Note: the PDK is modified. The flow below ran on IHP SG13G2 with a modified .lib file, in which the cells' delays, pin capacitances and power were randomly rescaled. The results are therefore not those of the original IHP SG13G2. The other PDK files (.lef, .gds, wire RC) are unchanged.

[src/rtl/alarm_display_pkg.sv]
// Shared types and constants for the HH:MM:SS alarm display.
// Segment codes are active-low, bit order {g,f,e,d,c,b,a}.
package alarm_display_pkg;

    typedef enum logic [2:0] {
        S_IDLE,
        S_LOAD,
        S_HRS,
        S_MINS,
        S_SPLIT,
        S_DONE
    } state_e;

    localparam int SEC_PER_HR  = 3600;
    localparam int SEC_PER_MIN = 60;
    localparam int DEC_BASE    = 10;

    localparam logic [6:0] SEG_BLANK = 7'h7F;

    // Entry [d] holds the glyph for decimal digit d.
    localparam logic [9:0][6:0] SEG_TABLE = {
        7'h10, 7'h00, 7'h78, 7'h02, 7'h12,
        7'h19, 7'h30, 7'h24, 7'h79, 7'h40
    };

    function automatic logic [6:0] seg_lookup(input logic [3:0] d);
        logic [6:0] r;
        r = SEG_BLANK;
        if (d <= 4'd9) begin
            r = SEG_TABLE[d];
        end
        return r;
    endfunction

endpackage

[src/rtl/alarm_display_seven_seg_dec.sv]
// One BCD digit to an active-low 7-segment glyph.
// Codes above 9 and a high blank input both give an unlit digit.
module seven_seg_dec
    import alarm_display_pkg::*;
(
    input  logic [3:0] bcd_i,
    input  logic       blank_i,
    output logic [6:0] seg_o
);

    always_comb begin
        seg_o = SEG_BLANK;
        if (!blank_i) begin
            seg_o = seg_lookup(bcd_i);
        end
    end

endmodule

[src/rtl/alarm_display.sv]
// Converts countdown seconds to HH:MM:SS BCD by iterative subtraction
// and drives six active-low digits with per-field blinking.
module alarm_display
    import alarm_display_pkg::*;
#(
    parameter int BLINK_HALF = 25000000,
    parameter int MAX_SEC    = 86399
) (
    input  logic        clk,
    input  logic        reset,
    input  logic [16:0] sec_in,
    input  logic        flash_hh,
    input  logic        flash_mm,
    input  logic        flash_ss,
    output logic [7:0]  hh_bcd,
    output logic [7:0]  mm_bcd,
    output logic [7:0]  ss_bcd,
    output logic [41:0] seg,
    output logic        conv_done
);

    localparam int CW = (BLINK_HALF > 1) ? $clog2(BLINK_HALF) : 1;
    localparam logic [CW-1:0] CNT_LAST = CW'(BLINK_HALF - 1);

    localparam logic [16:0] SAT_W = 17'(MAX_SEC);
    localparam logic [16:0] HR_W  = 17'(SEC_PER_HR);
    localparam logic [16:0] MIN_W = 17'(SEC_PER_MIN);
    localparam logic [4:0]  TEN5  = 5'(DEC_BASE);
    localparam logic [5:0]  TEN6  = 6'(DEC_BASE);

    state_e state_q, state_d;

    logic [16:0] work_q, work_d;
    logic [16:0] last_q, last_d;
    logic        force_q, force_d;
    logic [4:0]  hrs_q, hrs_d;
    logic [5:0]  min_q, min_d;
    logic [5:0]  sec_q, sec_d;
    logic [3:0]  ht_q, ht_d;
    logic [3:0]  mt_q, mt_d;
    logic [3:0]  st_q, st_d;
    logic [7:0]  hh_q, hh_d;
    logic [7:0]  mm_q, mm_d;
    logic [7:0]  ss_q, ss_d;
    logic        done_q, done_d;
    logic [CW-1:0] cnt_q, cnt_d;
    logic        phase_q, phase_d;

    logic hr_ge, min_ge, split_fin, conv_req;
    logic ld, h_sub, m_sub, s_take, sp_step, publish;

    assign hr_ge     = (work_q >= HR_W);
    assign min_ge    = (work_q >= MIN_W);
    assign split_fin = (hrs_q < TEN5) && (min_q < TEN6) && (sec_q < TEN6);
    assign conv_req  = force_q || (sec_in != last_q);

    // FSM state register
    always_ff @(posedge clk or posedge reset) begin
        if (reset) begin
            state_q <= S_IDLE;
        end else begin
            state_q <= state_d;
        end
    end

    // FSM next state
    always_comb begin
        state_d = state_q;
        unique case (state_q)
            S_IDLE:  if (conv_req) state_d = S_LOAD;
            S_LOAD:  state_d = S_HRS;
            S_HRS:   if (!hr_ge) state_d = S_MINS;
            S_MINS:  if (!min_ge) state_d = S_SPLIT;
            S_SPLIT: if (split_fin) state_d = S_DONE;
            S_DONE:  state_d = S_IDLE;
            default: state_d = S_IDLE;
        endcase
    end

    // FSM outputs: datapath strobes
    always_comb begin
        ld      = 1'b0;
        h_sub   = 1'b0;
        m_sub   = 1'b0;
        s_take  = 1'b0;
        sp_step = 1'b0;
        publish = 1'b0;
        unique case (state_q)
            S_IDLE:  ;
            S_LOAD:  ld = 1'b1;
            S_HRS:   h_sub = hr_ge;
            S_MINS: begin
                m_sub  = min_ge;
                s_take = !min_ge;
            end
            S_SPLIT: sp_step = !split_fin;
            S_DONE:  publish = 1'b1;
            default: ;
        endcase
    end

    always_comb begin
        work_d  = work_q;
        last_d  = last_q;
        force_d = force_q;
        hrs_d   = hrs_q;
        min_d   = min_q;
        sec_d   = sec_q;
        ht_d    = ht_q;
        mt_d    = mt_q;
        st_d    = st_q;
        hh_d    = hh_q;
        mm_d    = mm_q;
        ss_d    = ss_q;
        done_d  = 1'b0;

        if (ld) begin
            work_d  = (sec_in > SAT_W) ? SAT_W : sec_in;
            last_d  = sec_in;
            force_d = 1'b0;
            hrs_d   = '0;
            min_d   = '0;
            sec_d   = '0;
            ht_d    = '0;
            mt_d    = '0;
            st_d    = '0;
        end

        if (h_sub) begin
            work_d = work_q - HR_W;
            hrs_d  = hrs_q + 5'd1;
        end

        if (m_sub) begin
            work_d = work_q - MIN_W;
            min_d  = min_q + 6'd1;
        end

        // Remainder below one minute is the seconds field.
        if (s_take) begin
            sec_d = work_q[5:0];
        end

        if (sp_step) begin
            if (hrs_q >= TEN5) begin
                hrs_d = hrs_q - TEN5;
                ht_d  = ht_q + 4'd1;
            end
            if (min_q >= TEN6) begin
                min_d = min_q - TEN6;
                mt_d  = mt_q + 4'd1;
            end
            if (sec_q >= TEN6) begin
                sec_d = sec_q - TEN6;
                st_d  = st_q + 4'd1;
            end
        end

        if (publish) begin
            hh_d   = {ht_q, hrs_q[3:0]};
            mm_d   = {mt_q, min_q[3:0]};
            ss_d   = {st_q, sec_q[3:0]};
            done_d = 1'b1;
        end
    end

    always_comb begin
        cnt_d   = cnt_q + CW'(1);
        phase_d = phase_q;
        if (cnt_q == CNT_LAST) begin
            cnt_d   = '0;
            phase_d = !phase_q;
        end
    end

    always_ff @(posedge clk or posedge reset) begin
        if (reset) begin
            work_q  <= '0;
            last_q  <= '0;
            force_q <= 1'b1;
            hrs_q   <= '0;
            min_q   <= '0;
            sec_q   <= '0;
            ht_q    <= '0;
            mt_q    <= '0;
            st_q    <= '0;
            hh_q    <= '0;
            mm_q    <= '0;
            ss_q    <= '0;
            done_q  <= 1'b0;
            cnt_q   <= '0;
            phase_q <= 1'b1;
        end else begin
            work_q  <= work_d;
            last_q  <= last_d;
            force_q <= force_d;
            hrs_q   <= hrs_d;
            min_q   <= min_d;
            sec_q   <= sec_d;
            ht_q    <= ht_d;
            mt_q    <= mt_d;
            st_q    <= st_d;
            hh_q    <= hh_d;
            mm_q    <= mm_d;
            ss_q    <= ss_d;
            done_q  <= done_d;
            cnt_q   <= cnt_d;
            phase_q <= phase_d;
        end
    end

    assign hh_bcd    = hh_q;
    assign mm_bcd    = mm_q;
    assign ss_bcd    = ss_q;
    assign conv_done = done_q;

    logic [5:0][3:0] dig;
    logic [5:0]      blank;
    logic            bh, bm, bs;

    assign bh    = flash_hh && !phase_q;
    assign bm    = flash_mm && !phase_q;
    assign bs    = flash_ss && !phase_q;
    assign dig   = {hh_q, mm_q, ss_q};
    assign blank = {bh, bh, bm, bm, bs, bs};

    for (genvar g = 0; g < 6; g++) begin : g_dig
        seven_seg_dec u_dec (
            .bcd_i   (dig[g]),
            .blank_i (blank[g]),
            .seg_o   (seg[g*7 +: 7])
        );
    end

endmodule

[config.mk]
export PLATFORM = ihp-sg13g2
export DESIGN_NAME = alarm_display
export DESIGN_NICKNAME = d
export VERILOG_FILES = /design/src/rtl/alarm_display_pkg.sv /design/src/rtl/alarm_display_seven_seg_dec.sv /design/src/rtl/alarm_display.sv
export SDC_FILE = /design/constraint.sdc
export NUM_CORES = 1
export LEC_CHECK = 0
export ABC_CLOCK_PERIOD_IN_PS = 5600
export BUFFER_PORTS_ARGS = -buffer_cell sg13g2_buf_2
export CELL_PAD_IN_SITES_DETAIL_PLACEMENT = 0
export CELL_PAD_IN_SITES_GLOBAL_PLACEMENT = 1
export CORE_AREA = 20 20 200 203
export DETAILED_ROUTE_END_ITERATION = 8
export DIE_AREA = 0 0 220 223
export LIB_FILES = /design/modified/sg13g2_stdcell_typ_1p20V_25C.lib
export PLACE_DENSITY_LB_ADDON = 0.1
export SLEW_MARGIN = 0
export SYNTH_ARGS = -nofsm -noshare
export SYNTH_HDL_FRONTEND = slang
export SYNTH_HIERARCHICAL = 1
export SYNTH_SLANG_ARGS = --single-unit
export TNS_END_PERCENT = 20
[constraint.sdc]
create_clock -name clk -period 5.6 [get_ports clk]
set_input_delay 1.12 -clock clk [delete_from_list [all_inputs] [get_ports clk]]
set_output_delay 1.12 -clock clk [all_outputs]
set_load 0.03 [all_outputs]
[ihp-sg13g2_excerpts/config.mk]
# Some lines of ihp-sg13g2/config.mk
# The design's config.mk overrides what is set with ?=.
export DONT_USE_CELLS += \
sg13g2_lgcp_1 \
sg13g2_sighold \
sg13g2_slgcp_1 \
sg13g2_dfrbp_2
export CORE_MARGIN ?= 17.5
export PLACE_DENSITY ?= 0.65
export MIN_ROUTING_LAYER    ?= Metal2
export MAX_ROUTING_LAYER    ?= Metal5
[ihp-sg13g2_excerpts/tech.lef]
# Some lines of ihp-sg13g2/lef/sg13g2_tech.lef
LAYER Metal2
  TYPE ROUTING ;
  DIRECTION VERTICAL ;
  PITCH 0.48 ;
  WIDTH 0.20 ;
END Metal2
LAYER Metal3
  TYPE ROUTING ;
  DIRECTION HORIZONTAL ;
  PITCH 0.42 ;
  WIDTH 0.20 ;
END Metal3
LAYER Metal4
  TYPE ROUTING ;
  DIRECTION VERTICAL ;
  PITCH 0.48 ;
  WIDTH 0.20 ;
END Metal4
LAYER Metal5
  TYPE ROUTING ;
  DIRECTION HORIZONTAL ;
  PITCH 0.42 ;
  WIDTH 0.20 ;
END Metal5
# Some lines of ihp-sg13g2/lef/sg13g2_stdcell.lef
SITE CoreSite
  CLASS CORE ;
  SIZE 0.48 BY 3.78 ;
END CoreSite
[ihp-sg13g2_excerpts/setRC.tcl]
# Some lines of ihp-sg13g2/setRC.tcl
# Resistance in kohm and capacitance in pF, per um of wire. Final timing uses extracted values instead.
set_layer_rc -layer Metal2 -resistance 2.53519E-03 -capacitance 1.69121E-04
set_layer_rc -layer Metal3 -resistance 1.54329E-03 -capacitance 1.82832E-04
set_layer_rc -layer Metal4 -resistance 6.31424E-04 -capacitance 1.66454E-04
set_layer_rc -layer Metal5 -resistance 6.84051E-04 -capacitance 8.57431E-05
set_wire_rc -signal -resistance 2.07259E-03 -capacitance 1.73072E-04
set_wire_rc -clock -resistance 2.48603E-03 -capacitance 1.44812E-04
[ihp-sg13g2_excerpts/modified/cells.lib]
/* modified .lib: these are not the original PDK's values */
/* An excerpt, not the whole library; the values are the modified ones that the flow read. Cells:
   for some kinds of gate, the type with the most total area after synthesis of run 1. Some cells of
   the worst setup path after layout of run 1 are included. Some of that path's arcs have their
   delay table, with only the index points near the path's slews and loads. Of an arc's conditions,
   only those that set its delay on the path are kept. Further tables are examples, with their first
   few index points only. Other cells, attributes and tables are omitted. */
/* /design/modified/sg13g2_stdcell_typ_1p20V_25C.lib (modified) */
library (sg13g2_stdcell_typ_1p20V_25C) {
  delay_model : table_lookup;
  capacitive_load_unit (1,pf);
  leakage_power_unit : "1pW";
  time_unit : "1ns";
  voltage_unit : "1V";
  nom_voltage : 1.2;
  power_lut_template (POWER_7x7ds1) {
    variable_1 : input_transition_time;
    variable_2 : total_output_net_capacitance;
  }
  lu_table_template (TIMING_DELAY_7x7ds1) {
    variable_1 : input_net_transition;
    variable_2 : total_output_net_capacitance;
  }
  power_lut_template (passive_POWER_7x1ds1) {
    variable_1 : input_transition_time;
  }
  cell (sg13g2_a21o_1) {
    area : 12.7008;
    pin (X) {
      direction : "output";
      function : "((A1*A2)+B1)";
      max_capacitance : 0.3;
      timing () {
        related_pin : "B1";
        timing_sense : positive_unate;
        timing_type : combinational;
        when : "(A1 * !A2)";
        cell_fall (TIMING_DELAY_7x7ds1) {
          index_1 ("0.0186, 0.0966, 0.174");
          index_2 ("0.001, 0.0234");
          values ( \
            "0.119886, 0.205821", \
            "0.162992, 0.249422", \
            "0.19439, 0.28284" \
          );
        }
      }
    }
    pin (A1) {
      direction : "input";
      capacitance : 0.00375026;
    }
    pin (A2) {
      direction : "input";
      capacitance : 0.00387413;
    }
    pin (B1) {
      direction : "input";
      capacitance : 0.00363165;
    }
  }
  cell (sg13g2_a21oi_1) {
    area : 9.072;
    cell_leakage_power : 69.831;
    pin (Y) {
      direction : "output";
      function : "!((A1*A2)+B1)";
      max_capacitance : 0.3;
      timing () {
        related_pin : "B1";
        timing_sense : negative_unate;
        timing_type : combinational;
        when : "(A1 * !A2)";
        cell_rise (TIMING_DELAY_7x7ds1) {
          index_1 ("0.0966, 0.174");
          index_2 ("0.001, 0.0234");
          values ( \
            "0.0950607, 0.283448", \
            "0.117124, 0.328142" \
          );
        }
      }
    }
    pin (A1) {
      direction : "input";
      capacitance : 0.00415921;
    }
    pin (A2) {
      direction : "input";
      capacitance : 0.0042083;
    }
    pin (B1) {
      direction : "input";
      capacitance : 0.00397204;
    }
  }
  cell (sg13g2_and2_1) {
    area : 9.072;
    cell_leakage_power : 78.4377;
    pin (X) {
      direction : "output";
      function : "(A*B)";
      max_capacitance : 0.3;
      timing () {
        related_pin : "A";
        timing_sense : positive_unate;
        timing_type : combinational;
        cell_fall (TIMING_DELAY_7x7ds1) {
          index_1 ("0.0186, 0.0966");
          index_2 ("0.001, 0.0234, 0.039");
          values ( \
            "0.069348, 0.138127, 0.181083", \
            "0.110623, 0.181116, 0.224246" \
          );
        }
      }
    }
    pin (A) {
      direction : "input";
      capacitance : 0.00261884;
    }
    pin (B) {
      direction : "input";
      capacitance : 0.0026122;
    }
  }
  cell (sg13g2_buf_1) {
    area : 7.2576;
    cell_leakage_power : 41.9205;
    pin (X) {
      direction : "output";
      function : "A";
      max_capacitance : 0.3;
      timing () {
        related_pin : "A";
        timing_sense : positive_unate;
        timing_type : combinational;
        cell_fall (TIMING_DELAY_7x7ds1) {
          index_1 ("0.0966, 0.174, 0.3294");
          index_2 ("0.039, 0.0648");
          values ( \
            "0.141668, 0.18762", \
            "0.158818, 0.204892", \
            "0.183642, 0.229767" \
          );
        }
      }
    }
    pin (A) {
      direction : "input";
      capacitance : 0.00323665;
    }
  }
  cell (sg13g2_buf_2) {
    area : 9.072;
    pin (X) {
      direction : "output";
      function : "A";
      max_capacitance : 0.6;
      timing () {
        related_pin : "A";
        timing_sense : positive_unate;
        timing_type : combinational;
        cell_fall (TIMING_DELAY_7x7ds1) {
          index_1 ("0.0186, 0.0966, 0.174");
          index_2 ("0.001, 0.0468");
          values ( \
            "0.0488382, 0.0980544", \
            "0.077863, 0.128119", \
            "0.0969456, 0.148726" \
          );
        }
      }
    }
    pin (A) {
      direction : "input";
      capacitance : 0.00374554;
    }
  }
  cell (sg13g2_dfrbpq_1) {
    area : 48.9888;
    cell_leakage_power : 347.151;
    pin (Q) {
      direction : "output";
      function : "IQ";
      max_capacitance : 0.3;
      timing () {
        related_pin : "CLK";
        timing_sense : non_unate;
        timing_type : rising_edge;
        cell_rise (TIMING_DELAY_7x7ds1) {
          index_1 ("0.0186, 0.0966, 0.174");
          index_2 ("0.001, 0.0234");
          values ( \
            "0.129739, 0.183891", \
            "0.160923, 0.215553", \
            "0.182228, 0.236757" \
          );
        }
      }
    }
    pin (CLK) {
      direction : "input";
      capacitance : 0.00293586;
      internal_power () {
        rise_power (passive_POWER_7x1ds1) {
          index_1 ("0.0186, 0.0966");
          values ( \
            "0.013919, 0.0134322" \
          );
        }
      }
    }
    pin (D) {
      direction : "input";
      capacitance : 0.0015048;
    }
    pin (RESET_B) {
      direction : "input";
      capacitance : 0.00539186;
    }
    ff (IQ,IQN) {
      clear : "RESET_B'";
      clocked_on : "CLK";
      next_state : "D";
    }
  }
  cell (sg13g2_inv_1) {
    area : 5.4432;
    cell_leakage_power : 38.432;
    pin (Y) {
      direction : "output";
      function : "!(A)";
      max_capacitance : 0.3;
      timing () {
        related_pin : "A";
        timing_sense : negative_unate;
        timing_type : combinational;
        cell_rise (TIMING_DELAY_7x7ds1) {
          index_1 ("0.0186, 0.0966");
          index_2 ("0.001, 0.0234");
          values ( \
            "0.0160405, 0.0662196", \
            "0.0310701, 0.0993556" \
          );
        }
      }
    }
    pin (A) {
      direction : "input";
      capacitance : 0.00352696;
    }
  }
  cell (sg13g2_mux2_1) {
    area : 18.144;
    cell_leakage_power : 179.827;
    pin (X) {
      direction : "output";
      function : "(!S*A0)+(S*A1)";
      max_capacitance : 0.3;
      timing () {
        related_pin : "A0";
        timing_sense : positive_unate;
        timing_type : combinational;
        cell_rise (TIMING_DELAY_7x7ds1) {
          index_1 ("0.0186, 0.0966");
          index_2 ("0.001, 0.0234, 0.039");
          values ( \
            "0.0940926, 0.1782, 0.231068", \
            "0.136389, 0.220893, 0.273875" \
          );
        }
      }
      internal_power () {
        related_pin : "S";
        rise_power (POWER_7x7ds1) {
          index_1 ("0.0186, 0.0966");
          index_2 ("0.001, 0.0234, 0.039");
          values ( \
            "0.00789679, 0.00822791, 0.00825184", \
            "0.00781732, 0.00813166, 0.00818246" \
          );
        }
      }
    }
    pin (A0) {
      direction : "input";
      capacitance : 0.00311422;
    }
    pin (A1) {
      direction : "input";
      capacitance : 0.00323076;
    }
    pin (S) {
      direction : "input";
      capacitance : 0.00565635;
    }
  }
  cell (sg13g2_nand3_1) {
    area : 9.072;
    cell_leakage_power : 52.3109;
    pin (Y) {
      direction : "output";
      function : "!(A*B*C)";
      max_capacitance : 0.3;
      timing () {
        related_pin : "A";
        timing_sense : negative_unate;
        timing_type : combinational;
        cell_rise (TIMING_DELAY_7x7ds1) {
          index_1 ("0.0186, 0.0966, 0.174");
          index_2 ("0.001, 0.0234, 0.039");
          values ( \
            "0.0253624, 0.0884933, 0.1313", \
            "0.0488013, 0.131044, 0.175227", \
            "0.0604321, 0.164858, 0.214132" \
          );
        }
      }
    }
    pin (A) {
      direction : "input";
      capacitance : 0.00293737;
    }
    pin (B) {
      direction : "input";
      capacitance : 0.00306968;
    }
    pin (C) {
      direction : "input";
      capacitance : 0.00303875;
    }
  }
  cell (sg13g2_nor2_1) {
    area : 7.2576;
    cell_leakage_power : 37.3156;
    pin (Y) {
      direction : "output";
      function : "!(A+B)";
      max_capacitance : 0.3;
      timing () {
        related_pin : "A";
        timing_sense : negative_unate;
        timing_type : combinational;
        cell_rise (TIMING_DELAY_7x7ds1) {
          index_1 ("0.0186, 0.0966, 0.174");
          index_2 ("0.001, 0.0234, 0.039");
          values ( \
            "0.039431, 0.162542, 0.246934", \
            "0.061674, 0.191798, 0.276474", \
            "0.0737599, 0.217324, 0.30308" \
          );
        }
      }
    }
    pin (A) {
      direction : "input";
      capacitance : 0.00346638;
    }
    pin (B) {
      direction : "input";
      capacitance : 0.00332773;
    }
  }
  cell (sg13g2_o21ai_1) {
    area : 9.072;
    cell_leakage_power : 53.1888;
    pin (Y) {
      direction : "output";
      function : "!((A1+A2)*B1)";
      max_capacitance : 0.3;
      timing () {
        related_pin : "B1";
        timing_sense : negative_unate;
        timing_type : combinational;
        when : "(!A1 * A2)";
        cell_fall (TIMING_DELAY_7x7ds1) {
          index_1 ("0.0966, 0.174, 0.3294");
          index_2 ("0.001, 0.0234");
          values ( \
            "0.063122, 0.202833", \
            "0.0766985, 0.244349", \
            "0.0940686, 0.308368" \
          );
        }
      }
      internal_power () {
        related_pin : "B1";
        rise_power (POWER_7x7ds1) {
          index_1 ("0.0186, 0.0966, 0.174");
          index_2 ("0.001, 0.0234");
          values ( \
            "0.00245112, 0.00319442", \
            "0.00222914, 0.00285281", \
            "0.00244375, 0.00264344" \
          );
        }
      }
    }
    pin (A1) {
      direction : "input";
      capacitance : 0.00360756;
    }
    pin (A2) {
      direction : "input";
      capacitance : 0.00357444;
    }
    pin (B1) {
      direction : "input";
      capacitance : 0.0034343;
    }
  }
  cell (sg13g2_or2_1) {
    area : 9.072;
    cell_leakage_power : 52.8517;
    pin (X) {
      direction : "output";
      function : "(A+B)";
      max_capacitance : 0.3;
      timing () {
        related_pin : "A";
        timing_sense : positive_unate;
        timing_type : combinational;
        cell_rise (TIMING_DELAY_7x7ds1) {
          index_1 ("0.0186, 0.0966, 0.174");
          index_2 ("0.001, 0.0234, 0.039");
          values ( \
            "0.071022, 0.15415, 0.208875", \
            "0.117848, 0.201635, 0.256428", \
            "0.148046, 0.232929, 0.287669" \
          );
        }
      }
    }
    pin (A) {
      direction : "input";
      capacitance : 0.00286375;
    }
    pin (B) {
      direction : "input";
      capacitance : 0.00266466;
    }
  }
  cell (sg13g2_xnor2_1) {
    area : 14.5152;
    cell_leakage_power : 134.389;
    pin (Y) {
      direction : "output";
      function : "!(A^B)";
      max_capacitance : 0.3;
      timing () {
        related_pin : "A";
        timing_sense : non_unate;
        timing_type : combinational;
        cell_rise (TIMING_DELAY_7x7ds1) {
          index_1 ("0.0186, 0.0966");
          index_2 ("0.001, 0.0234, 0.039");
          values ( \
            "0.0576599, 0.1976, 0.292928", \
            "0.0868541, 0.231698, 0.327412" \
          );
        }
      }
    }
    pin (A) {
      direction : "input";
      capacitance : 0.00787051;
    }
    pin (B) {
      direction : "input";
      capacitance : 0.00712363;
    }
  }
}
# results with the modified .lib
# ---- After elaboration in Yosys (flattened, before gate mapping)
# Memory sizes are Yosys's and may differ from the RTL's.
# Cells that the tools add are included.
dict set report word_totals {
  latch_bits 0
  out_inout_bits 67
  ramBits 0
  memories 6
  reg_bits 118
  word_cells 133
  input_bits 22
  mem_bits_ro 672
}
# name depth width read_ports rd_ports_with_merged_regs write_ports line
set memory_table {}
lappend memory_table {{(name not given)} 16 7 1 0 0 alarm_display_pkg.sv:30} ;# r = SEG_TABLE[d];
lappend memory_table {{(name not given)} 16 7 1 0 0 alarm_display_pkg.sv:30}
lappend memory_table {{(name not given)} 16 7 1 0 0 alarm_display_pkg.sv:30}
lappend memory_table {{(name not given)} 16 7 1 0 0 alarm_display_pkg.sv:30}
lappend memory_table {{(name not given)} 16 7 1 0 0 alarm_display_pkg.sv:30}
lappend memory_table {{(name not given)} 16 7 1 0 0 alarm_display_pkg.sv:30}
dict set report classes {
  div 0
  shift 0
  n_eq_ne 11
  n_reduce_logical 12
  order_cmp 21
  addsub 11
  muxes 56
  n_bitwise 0
  n_mul 0
}
# cell count
set ops {}
lappend ops {{7-bit 2-to-1 mux} 18}
lappend ops {{17-bit 2-to-1 mux} 4}
lappend ops {{6-bit 2-to-1 mux} 8}
lappend ops {{4-bit 2-to-1 mux} 9}
lappend ops {{4-bit by 5-bit less-than comparator with 1-bit output (second input constant)} 6}
lappend ops {{25-bit by 1-bit adder with 25-bit output (second input constant)} 1}
lappend ops {{25-bit == test (second input constant)} 1}
lappend ops {{25-bit 2-to-1 mux} 1}
lappend ops {{4-bit <= comparator (second input constant)} 6}
lappend ops {{5-bit 2-to-1 mux} 4}
lappend ops {{17-bit by 12-bit greater-or-equal comparator with 1-bit output (second input constant)} 1}
lappend ops {{17-bit by 6-bit greater-or-equal comparator with 1-bit output (second input constant)} 1}
lappend ops {{17-bit > comparator (second input constant)} 1}
lappend ops {{17-bit != test} 1}
lappend ops {{17-bit by 12-bit subtractor with 17-bit output (second input constant)} 1}
lappend ops {{17-bit by 6-bit subtractor with 17-bit output (second input constant)} 1}
lappend ops {{3-bit case mux with 5 select lines} 1}
lappend ops {{4-bit by 1-bit adder with 4-bit output (second input constant)} 3}
lappend ops {{6-bit by 4-bit greater-or-equal comparator with 1-bit output (second input constant)} 2}
lappend ops {{6-bit by 4-bit less-than comparator with 1-bit output (second input constant)} 2}
lappend ops {{3-bit 2-to-1 mux} 4}
lappend ops {{6-bit by 4-bit subtractor with 6-bit output (second input constant)} 2}
lappend ops {{2-bit != test (second input constant)} 4}
lappend ops {{1-bit 2-to-1 mux} 7}
lappend ops {{other kinds (14)} 22}

# ---- Longest topological paths before layout
# Gate-level depths: netlist of run 1.
dict set report depth {
  ltp_word 6
  mapped_depth 10
  mapped_depth_nobuf 6
}

# ---- Modules after synthesis
# Netlist of run 1, hierarchy kept.
# module area_each_um2 cells_per_inst instances seq_area_each_um2
set modules_own_cells {}
lappend modules_own_cells {alarm_display 10889.3 612 1 5780.7}
lappend modules_own_cells {{seven_seg_dec (g_dig[0].u_dec ...)} 337.5 32 3 0.0}
lappend modules_own_cells {{seven_seg_dec (g_dig[3].u_dec ...)} 279.4 28 3 0.0}

# ---- Worst setup path before layout of run 1
# OpenSTA, ideal clock, no wires.
dict set report synth_timing {
  path_type {input -> output}
  from {in flash_hh}
  to {out seg[38]}
  t_required_ns 4.480
  arrival_ns 1.810
  n_path_buf 0
  slack_ns 2.670
  cell_stages 3
  path_cell_list {and2_1 a221oi_1 o21ai_1}
}
dict set report synth_between {
  elab_chain_cells 2
}
# item line
set synth_lines {}
lappend synth_lines {{start: declaration} alarm_display.sv:12} ;# input logic flash_hh,
lappend synth_lines {{1-bit logical AND} alarm_display.sv:221} ;# assign bh = flash_hh && !phase_q;
lappend synth_lines {{7-bit 2-to-1 mux} alarm_display_seven_seg_dec.sv:13} ;# if (!blank_i) begin
lappend synth_lines {{end: declaration} alarm_display.sv:18} ;# output logic [41:0] seg,
# Every way passes these cells.

# ---- Worst setup path in the final report of run 1
dict set report layout_timing {
  from {in flash_hh}
  to {out seg[40]}
}
dict set report layout_between {
  elab_chain_cells 2
}
# item line
set layout_lines {}
lappend layout_lines {{1-bit logical AND} alarm_display.sv:221}
lappend layout_lines {{via bh} alarm_display.sv:219} ;# logic bh, bm, bs;
lappend layout_lines {{7-bit 2-to-1 mux} alarm_display_seven_seg_dec.sv:13}
# The timed path passes the listed nets, and every way through them passes these cells.

# ---- Use of the excerpt's cells after synthesis of run 1
# lib_cell count area_um2
set synth_cells_by_type {}
lappend synth_cells_by_type {dfrbpq_1 118 5780.7}
lappend synth_cells_by_type {o21ai_1 89 807.4}
lappend synth_cells_by_type {mux2_1 43 780.2}
lappend synth_cells_by_type {xnor2_1 34 493.5}
lappend synth_cells_by_type {nand3_1 51 462.7}
lappend synth_cells_by_type {nor2_1 61 442.7}
lappend synth_cells_by_type {a21oi_1 45 408.2}
lappend synth_cells_by_type {a21o_1 18 228.6}
lappend synth_cells_by_type {inv_1 41 223.2}
lappend synth_cells_by_type {buf_1 27 196.0}
lappend synth_cells_by_type {and2_1 19 172.4}
lappend synth_cells_by_type {or2_1 10 90.7}
lappend synth_cells_by_type {buf_2 3 27.2}
lappend synth_cells_by_type {{other types (24)} 233 2626.4}
lappend synth_cells_by_type {{all cells} 792 12739.8}

# ---- Slew, load and delay along the final worst setup path of run 1
# Extracted parasitics: loads include the wires, and delays are computed at the effective capacitance, not at the whole load.
dict set report layout_launch {
  path_type {input -> output}
  input_arrival_ns 1.1200
}
# lib_cell arc edge_in_out wire_delay_in_ns in_slew_ns fanout output_load_pF cell_delay_ns t_out_ns
set layout_path_arcs {}
lappend layout_path_arcs {buf_2 {A -> X} {fall -> fall} 0.0000 0.0001 1 0.0034 0.0445 1.1646}
lappend layout_path_arcs {and2_1 {A -> X} {fall -> fall} 0.0000 0.0148 5 0.0228 0.1339 1.2985}
lappend layout_path_arcs {buf_1 {A -> X} {fall -> fall} 0.0003 0.0972 8 0.0397 0.1426 1.4414}
lappend layout_path_arcs {a21oi_1 {B1 -> Y} {fall -> rise} 0.0006 0.1024 1 0.0053 0.1331 1.5752}
lappend layout_path_arcs {o21ai_1 {B1 -> Y} {rise -> fall} 0.0000 0.1075 1 0.0078 0.1083 1.6835}
lappend layout_path_arcs {a21o_1 {B1 -> X} {fall -> fall} 0.0001 0.0845 1 0.0084 0.1848 1.8685}
lappend layout_path_arcs {buf_2 {A -> X} {fall -> fall} 0.0001 0.0565 1 0.0366 0.1009 1.9695}
dict set report layout_path_end {
  arrival_ns 1.9705
  t_required_ns 4.4800
  slack_ns 2.5095
}

# results with the modified .lib
==> results.json, run 1 <==
{
  "grt_pass1_wl_um": 40600,
  "dieArea_sq_um": 49100,
  "hold_class": "flop to flop",
  "ctsResizeCount": 0,
  "drt_pass1_iterations": 4,
  "worstMarginPinSlew_ns": 0.828,
  "pin_count": 89,
  "p_int_mw": 3.04,
  "arrival_ns": 1.97,
  "final_nets": 982,
  "port_buffers": 88,
  "irDropWorstVdd_mv": 4.74,
  "via_per_inst": 6.35,
  "num_vias": 6142,
  "cts_tree": "built",
  "drv_cap": 0,
  "clkTransAtPathRegs_ns": 0.02,
  "syn-num-nets": 814,
  "drc": 0,
  "routed_wl_um": 25500,
  "drt-initial-drc-count": 189,
  "nFillCells": 1878,
  "grt_overflow": 0,
  "postCtsSetupBuffers": 0,
  "clk_latency_ns": 0.34,
  "power_frac_comb_pct": 15.6,
  "grt_max_degree": 17,
  "start_util_pct": 39.9,
  "synth_area_leader_cell": "dfrbpq_1",
  "ys_warn_count": 9,
  "crit_fanout": 8,
  "fin_skew_ns": 0.0118,
  "path_class": "input pin to output port",
  "fin_crit_ns": 3.09,
  "period_share_pct": 55.2,
  "cts-root-buf": "buf_8",
  "rsz0062_at_grt": "false",
  "pwr-share-seq_pct": 46.4,
  "tns_ns": 0,
  "clockBufferDepth": 3,
  "cellPowerDensity_nw_per_um2": 259,
  "gp_congestion": 0.528,
  "finalHoldViolCount": 0,
  "synth_area_leaders": "dfrbpq_1, o21ai_1, mux2_1, xnor2_1, nand3_1",
  "rows": 47,
  "synth.most_common_cell": "dfrbpq_1",
  "violations": "max-fanout violations",
  "critPathCaptureType": "output port",
  "drv_fanout": 1,
  "synth_ff_type": "dfrbpq_1",
  "synth-seq-area-share_pct": 45.4,
  "grt_usage_pct": 7.10,
  "switching_power_uw": 872,
  "p_sw_share_pct": 22.3,
  "hold_ws_ns": 0.241,
  "fmax_ghz": 0.324,
  "start_kind": "input pin",
  "max_slew_margin_pct": 67.0,
  "cts_sinks": 118,
  "die_w_um": 220,
  "drive_gt1_share_pct": 15.9,
  "cts.htree.levels": 5,
  "die_y_um": 223,
  "status": "complete, but fails checks",
  "nWellTaps": 0,
  "antennaDiodeCount": 0,
  "dp_hpwl_um": 19600,
  "grt_pass1_vias": 6364,
  "finalMaxSlewViolations": 0,
  "ys_ff_latch": 118,
  "synth_top_area_share_pct": 45.4,
  "cts_buffers": 49,
  "avgSynthCellArea_sq_um": 16.1,
  "synth_common_cells": "dfrbpq_1, o21ai_1, nor2_1",
  "crit_required_ns": 4.48,
  "wl_per_cell_um": 26.4,
  "synth.distinct_cells": 37,
  "antenna_found_initial": 0,
  "setup_viol": 0,
  "clkPwrFrac_pct": 38.0,
  "syn-cell-area_sq_um": 12700,
  "core_sq_um": 31900,
  "area_growth_pct": 18.6,
  "antenna_left": 0,
  "holdBufCountCts": 0,
  "synth_cells": 792,
  "p_leak_nw": 571
}
## worst max-delay path, cell delays in order
cell and delay [ns]:
buf_2 0.04, and2_1 0.13, buf_1 0.14, a21oi_1 0.13, o21ai_1 0.11, a21o_1 0.18
buf_2 0.10
## power groups by stage
stage                     logic [mW]  registers [mW]  clock network, mW
after floorplan                0.502            1.80                  0
after global placement         0.600            1.82                  0
after detailed placement       0.604            1.83                  0
after CTS                      0.611            1.82               1.50
after global routing           0.676            1.83               1.55
final                          0.611            1.82               1.49
## layer usage
metal	GRT usage, %	up-vias	wire length [um]
Metal3	11.7	61	11900
Metal5	0	-	0
Metal1	-	3208	-
Metal2	17.4	2873	13300
Metal4	0	0	334
## worst paths after layout
check                      slack (ns)               endpoint  cells past startpoint             startpoint
max in group asynchronous        3.65    cnt_q[16]$_DFF_PP0_                      7                  reset
hold / removal                   0.24    force_q$_DFFE_PP1P_                      2    force_q$_DFFE_PP1P_
hold reg to reg                  0.24    force_q$_DFFE_PP1P_                      2    force_q$_DFFE_PP1P_
min in group asynchronous        1.06  last_q[6]$_DFFE_PP0P_                      2                  reset
setup / recovery                 2.51                seg[40]                      7               flash_hh
setup reg to reg                 3.16     hrs_q[1]$_DFF_PP0_                      7  work_q[5]$_DFFE_PP0P_
## cell families after synthesis
family,count (synthesis),share of synthesized area (%)
multiplexers,46,6.59
XOR/XNOR,52,5.92
flip-flops,118,45.4
AND/OR/NAND/NOR,305,21.6
AO/OA/AOI/OAI,187,14.7
buffers and inverters,84,5.85
## layout by cell type (no fill, tap or decap), types with 10 or more instances in the layout
| cell | n |
|---|---|
| nand4_1 | 16 |
| buf_16 | 16 |
| nor3_1 | 18 |
| buf_2 | 88 |
| o21ai_1 | 89 |
| xor2_1 | 18 |
| a22oi_1 | 23 |
| a21o_1 | 18 |
| mux2_1 | 43 |
| or2_1 | 10 |
| buf_1 | 82 |
| nand2_1 | 48 |
| and2_1 | 19 |
| xnor2_1 | 34 |
| a21oi_1 | 45 |
| buf_8 | 33 |
| nand2b_1 | 27 |
| nor2_1 | 61 |
| nor2b_1 | 13 |
| nand3_1 | 51 |
| inv_1 | 41 |
| dfrbpq_1 | 118 |
## registers in the layout, indices dropped and copies added, names as in the netlist
register	cells
ht_q	4
mm_bcd	8
work_q	17
sec_q	6
st_q	4
state_q	3
conv_done	1
force_q	1
ss_bcd	8
hrs_q	5
last_q	17
mt_q	4
min_q	6
phase_q	1
cnt_q	25
hh_bcd	8
## final cells by class
cell class                      count  area [sq um]  share of cell area, %
Clock buffer                       59          1580                   10.4
Inverter                           41           223                   1.48
Multi-Input combinational cell    590          6210                   41.1
Sequential cell                   118          5780                   38.2
Timing Repair Buffer              160          1320                   8.74
## through the flow
stage	setup slack (ns)	util, %	cell area, sq um	instances	power (mW)
floorplan	2.67	-	12700	792	2.30
global placement	2.59	42.5	13500	909	2.42
detailed placement	2.53	42.5	13500	909	2.43
CTS	2.52	47.4	15100	968	3.93
global route	2.46	47.4	15100	968	4.06
finish	2.51	47.4	15100	968	3.92
No activity file was read; power rests on OpenSTA's default activity.
==> inputs of run 2 (changes only) <==
--- a/config.mk
+++ b/config.mk
@@ -5,7 +5,7 @@
 export SDC_FILE = /design/constraint.sdc
 export NUM_CORES = 1
 export LEC_CHECK = 0
-export ABC_CLOCK_PERIOD_IN_PS = 5600
+export ABC_CLOCK_PERIOD_IN_PS = 2800
 export BUFFER_PORTS_ARGS = -buffer_cell sg13g2_buf_2
 export CELL_PAD_IN_SITES_DETAIL_PLACEMENT = 0
 export CELL_PAD_IN_SITES_GLOBAL_PLACEMENT = 1
==> constraint.sdc (replaced) <==
create_clock -name clk -period 2.8 [get_ports clk]
set_input_delay 0.56 -clock clk [delete_from_list [all_inputs] [get_ports clk]]
set_output_delay 0.56 -clock clk [all_outputs]
set_load 0.03 [all_outputs]
# results with the modified .lib
==> results.json, run 2 (synthesis results as in run 1) <==
{
  "status": "complete, but fails checks",
  "violations": "max-fanout violations",
  "dp_hpwl_um": 19600,
  "drt_pass1_iterations": 5,
  "holdCritStartpoint": "force_q$_DFFE_PP1P_",
  "num_vias": 6122,
  "routed_wl_um": 25500,
  "p_leak_nw": 571,
  "place_ws_ns": 0.866,
  "drv_fanout": 1,
  "crit_fanout": 8,
  "area_growth_pct": 18.6,
  "dieArea_sq_um": 49100,
  "cts_buffers": 49,
  "tns_ns": 0,
  "cts_sinks": 118,
  "cellPowerDensity_nw_per_um2": 517,
  "postCtsSetupBuffers": 0,
  "pin_count": 89,
  "wl_per_cell_um": 26.3,
  "rsz0062_at_grt": "false",
  "mostFrequentLayoutCells": "dfrbpq_1, o21ai_1, buf_2",
  "grt_overflow": 0,
  "drv_cap": 0,
  "irDropWorstVdd_mv": 6.90,
  "top_layer": "Metal5",
  "holdBufCountCts": 0,
  "grt_max_degree": 17,
  "grt_pass1_wl_um": 41200,
  "start_util_pct": 39.9,
  "clk_latency_ns": 0.34,
  "grt_usage_pct": 7.13,
  "cts_tree": "built",
  "antenna_found_initial": 0,
  "grt_pass1_vias": 6348,
  "period_share_pct": 69.0,
  "finalHoldViolCount": 0,
  "drc": 0,
  "drive_gt1_share_pct": 15.9,
  "crit_required_ns": 2.24,
  "antennaDiodeCount": 0,
  "ctsResizeCount": 0,
  "top_register": "cnt_q",
  "max_slew_margin_pct": 79.7,
  "largest_reg_flops": 25,
  "critPathLaunch": "flash_hh",
  "cts-root-buf": "buf_8",
  "utilization_pct": 47.4,
  "clkTransAtPathRegs_ns": 0.02,
  "antenna_left": 0,
  "setup_ws_ns": 0.867,
  "drt-metal2-wl_um": 13100,
  "top_regs": "cnt_q: 25 flops, last_q: 17 flops, work_q: 17 flops",
  "nWellTaps": 0,
  "rows": 47,
  "final_nets": 982,
  "design_power_total_mw": 7.82,
  "dr_wl_metal4_um": 516,
  "die_y_um": 223,
  "clockBufferDepth": 3,
  "cts.htree.levels": 5,
  "critPathCaptureType": "output port",
  "start_kind": "input pin",
  "rr_startpoint": "work_q[5]$_DFFE_PP0P_",
  "arrival_ns": 1.37,
  "port_buffers": 88,
  "via_per_inst": 6.32,
  "finalMaxSlewViolations": 0,
  "drt-initial-drc-count": 253,
  "setup_viol": 0,
  "core_sq_um": 31900,
  "fin_skew_ns": 0.0157,
  "wl_metal3_um": 11800,
  "worstMarginPinSlew_ns": 0.508,
  "fmax_ghz": 0.517,
  "die_w_um": 220,
  "fin_crit_ns": 1.93,
  "gp_congestion": 0.529,
  "path_class": "input pin to output port",
  "final_common_cell": "dfrbpq_1",
  "hold_class": "flop to flop",
  "hold_ws_ns": 0.234
}
run 2: cell counts in the layout (fill, tap and decap cells not counted):
Identical to the previous run, type by type.
run 2: worst paths after layout:
check                                        end  cells after the start  slack (ns)
min reg2reg                  force_q$_DFFE_PP1P_                      2        0.23
max reg2reg                   hrs_q[1]$_DFF_PP0_                      8        0.94
max in group asynchronous  hh_bcd[7]$_DFFE_PP0P_                      5        1.70
min                          force_q$_DFFE_PP1P_                      2        0.23
max                                      seg[40]                      7        0.87
min in group asynchronous  work_q[4]$_DFFE_PP0P_                      2        0.51
run 2: layer usage:
layer | vias to the layer above | global-route usage, %
Metal3 | 89 | 11.7
Metal2 | 2813 | 17.5
Metal5 | - | 0
Metal1 | 3216 | -
Metal4 | 4 | 0
run 2: layout make-up:
class                           instances  area, sq um
Clock buffer                           59         1580
Fill cell                            1888        16800
Inverter                               41          223
Multi-Input combinational cell        590         6210
Sequential cell                       118         5780
Timing Repair Buffer                  160         1320
run 2: worst max-delay path, cell delays in order:
cell,delay [ns]
buf_2,0.04
and2_1,0.14
buf_1,0.14
a21oi_1,0.12
o21ai_1,0.10
a21o_1,0.17
buf_2,0.10
run 2: where the power goes:
group | switching (mW) | total (mW) | internal (mW)
sequential | 0.225 | 3.64 | 3.42
combinational | 0.699 | 1.20 | 0.501
clock | 0.806 | 2.97 | 2.17
run 2: through the flow:
step	std cells	instance area, sq um
finish	968	15100
global route	968	15100
CTS	968	15100
detailed placement	909	13500
global placement	909	13500
floorplan	792	12700
==> inputs of run 3 (changes only) <==
--- a/config.mk
+++ b/config.mk
@@ -5,7 +5,7 @@
 export SDC_FILE = /design/constraint.sdc
 export NUM_CORES = 1
 export LEC_CHECK = 0
-export ABC_CLOCK_PERIOD_IN_PS = 2800
+export ABC_CLOCK_PERIOD_IN_PS = 1800
 export BUFFER_PORTS_ARGS = -buffer_cell sg13g2_buf_2
 export CELL_PAD_IN_SITES_DETAIL_PLACEMENT = 0
 export CELL_PAD_IN_SITES_GLOBAL_PLACEMENT = 1
==> constraint.sdc (replaced) <==
create_clock -name clk -period 1.8 [get_ports clk]
set_input_delay 0.36 -clock clk [delete_from_list [all_inputs] [get_ports clk]]
set_output_delay 0.36 -clock clk [all_outputs]
set_load 0.03 [all_outputs]
# results with the modified .lib
==> results.json, run 3 (synthesis results as in run 1) <==
{
  "status": "complete, but fails checks",
  "violations": "max-fanout violations",
  "drive_gt1_share_pct": 16.6,
  "reg2regPathDepth": 8,
  "worst-r2r-setup-slack_ns": 0.1,
  "num_vias": 6222,
  "setup_viol": 0,
  "area_growth_pct": 20.0,
  "rows": 47,
  "instances_no_fill": 987,
  "p_sw_share_pct": 22.2,
  "fmax_ghz": 0.587,
  "worstMarginPinSlew_ns": 0.441,
  "final_cell_area_sq_um": 15300,
  "cts_tree": "built",
  "path_class": "flop to flop",
  "core_sq_um": 31900,
  "holdPathStages": 2,
  "clkPwrFrac_pct": 37.6,
  "gp_congestion": 0.531,
  "grt_overflow": 0,
  "final_nets": 1001,
  "top_register": "cnt_q",
  "critPathCaptureType": "flop",
  "p_int_mw": 9.55,
  "place_ws_ns": 0.0385,
  "antennaDiodeCount": 0,
  "irDropWorstVdd_mv": 19.0,
  "cts_buffers": 49,
  "rr_startpoint": "work_q[6]$_DFFE_PP0P_",
  "grt_pass1_wl_um": 41400,
  "crit_fanout": 8,
  "fin_crit_ns": 1.70,
  "placed_cells": 926,
  "regArea_sq_um": 5780,
  "period_share_pct": 94.6,
  "drt-initial-drc-count": 253,
  "multiInputGateArea_sq_um": 6220,
  "dp_hpwl_um": 20300,
  "grt_pass1_vias": 6329,
  "routed_wl_um": 26100,
  "cts_sinks": 118,
  "drc": 0,
  "port_buffers": 88,
  "clkTransAtPathRegs_ns": 0.02,
  "power_frac_comb_pct": 16.5,
  "largest_reg_flops": 25,
  "switching_power_mw": 2.73,
  "crit_required_ns": 2.02,
  "wl_per_cell_um": 26.5,
  "pin_count": 89,
  "finalHoldViolCount": 0,
  "grt_max_degree": 17,
  "place_area_sq_um": 13700,
  "rsz0062_at_grt": "true",
  "pwr-share-seq_pct": 45.9,
  "clockBufferDepth": 3,
  "timing.rr.end": "work_q[10]$_DFFE_PP0P_",
  "via_per_inst": 6.30,
  "drv_cap": 0,
  "hold_ws_ns": 0.237,
  "cellPowerDensity_nw_per_um2": 804,
  "top_regs": "cnt_q: 25 flops, last_q: 17 flops, work_q: 17 flops",
  "cts-root-buf": "buf_8",
  "start_util_pct": 39.9,
  "critical_path.cell_chain": "or4_1 > a221oi_1 > buf_2 > a21oi_2 > buf_2 > a22oi_1 > a22oi_1 > nor3_1",
  "die_y_um": 223,
  "max_slew_margin_pct": 82.4,
  "antenna_found_initial": 0,
  "final_common_cell": "dfrbpq_1",
  "setup_ws_ns": 0.0971,
  "cts.htree.levels": 5,
  "nFillCells": 1924,
  "finalMaxSlewViolations": 0,
  "die_w_um": 220,
  "fin_skew_ns": 0.00718,
  "p_leak_nw": 561,
  "hold_class": "flop to flop",
  "start_kind": "flop",
  "holdCritStartpoint": "force_q$_DFFE_PP1P_",
  "clk_latency_ns": 0.34,
  "antenna_left": 0,
  "arrival_ns": 1.92,
  "drt_pass1_iterations": 4,
  "grt_usage_pct": 7.27,
  "holdBufCountCts": 0,
  "dieArea_sq_um": 49100,
  "hold_end": "force_q$_DFFE_PP1P_",
  "nWellTaps": 0,
  "mostFrequentLayoutCells": "dfrbpq_1, buf_2, buf_1",
  "cpMaxStageDelayCell": "a221oi_1",
  "critPathMaxStageDelay_ns": 0.31,
  "utilization_pct": 47.9,
  "drv_fanout": 1
}
run 3: cell count changes in the layout (fill, tap and decap cells not counted):
cell    before  now
buf_8       33   34
buf_1       82   93
inv_1       41   40
inv_2        0    1
buf_2       88   95
and2_2       0    1
and2_1      19   18
run 3: stage by stage:
stage / setup TNS, ns / total power, mW
floorplan: 0 / 7.15
global placement: 0 / 7.61
detailed placement: 0 / 7.63
CTS: 0 / 12.3
global route: -0.0322 / 12.7
finish: 0 / 12.3
run 3: final cells by class:
type                    count  share of cell area (%)
multi-input cells         590                    40.7
flip-flops and latches    118                    37.8
clock buffers              59                    10.3
repair buffers            179                    9.73
inverters                  41                    1.47
run 3: worst max path at each step:
| stage | startpoint | slack, ns | endpoint | depth (start not counted) |
|---|---|---|---|---|
| 6_report | work_q[6]$_DFFE_PP0P_ | 0.1 | work_q[10]$_DFFE_PP0P_ | 8 |
| 5_1_grt | work_q[6]$_DFFE_PP0P_ | -0.02 | work_q[4]$_DFFE_PP0P_ | 8 |
| 4_1_cts | work_q[6]$_DFFE_PP0P_ | 0.02 | work_q[10]$_DFFE_PP0P_ | 8 |
| 3_5_place_dp | work_q[6]$_DFFE_PP0P_ | 0.04 | work_q[10]$_DFFE_PP0P_ | 8 |
| 3_3_place_gp | work_q[6]$_DFFE_PP0P_ | 0.07 | work_q[4]$_DFFE_PP0P_ | 8 |
| 2_1_floorplan | work_q[4]$_DFFE_PP0P_ | 0.21 | work_q[4]$_DFFE_PP0P_ | 10 |
run 3: power groups by stage:
stage | clock, mW | sequential [mW] | combinational [mW]
finish | 4.62 | 5.64 | 2.02
global route | 4.81 | 5.69 | 2.25
CTS | 4.66 | 5.64 | 1.97
detailed placement | 0 | 5.67 | 1.96
global placement | 0 | 5.66 | 1.95
floorplan | 0 | 5.59 | 1.56
run 3: per-layer routing:
layer	up-vias	wire length, um	GRT usage [%]
Metal1	3255	-	-
Metal2	2865	13500	17.6
Metal3	102	12200	12.1
Metal4	0	478	0
Metal5	-	0	0
run 3: what timing repair did:
item	in CTS	in global routing
gates resized for setup	0	5
setup buffers	0	2
endpoints found under the setup margin	0	15
run 3: critical path: cells and delay by family, from the launching register on:
kind                   cells  cell delay (ns)
AO/OA/AOI/OAI              4             0.70
flip-flops                 1             0.19
buffers and inverters      2             0.30
AND/OR/NAND/NOR            2             0.40
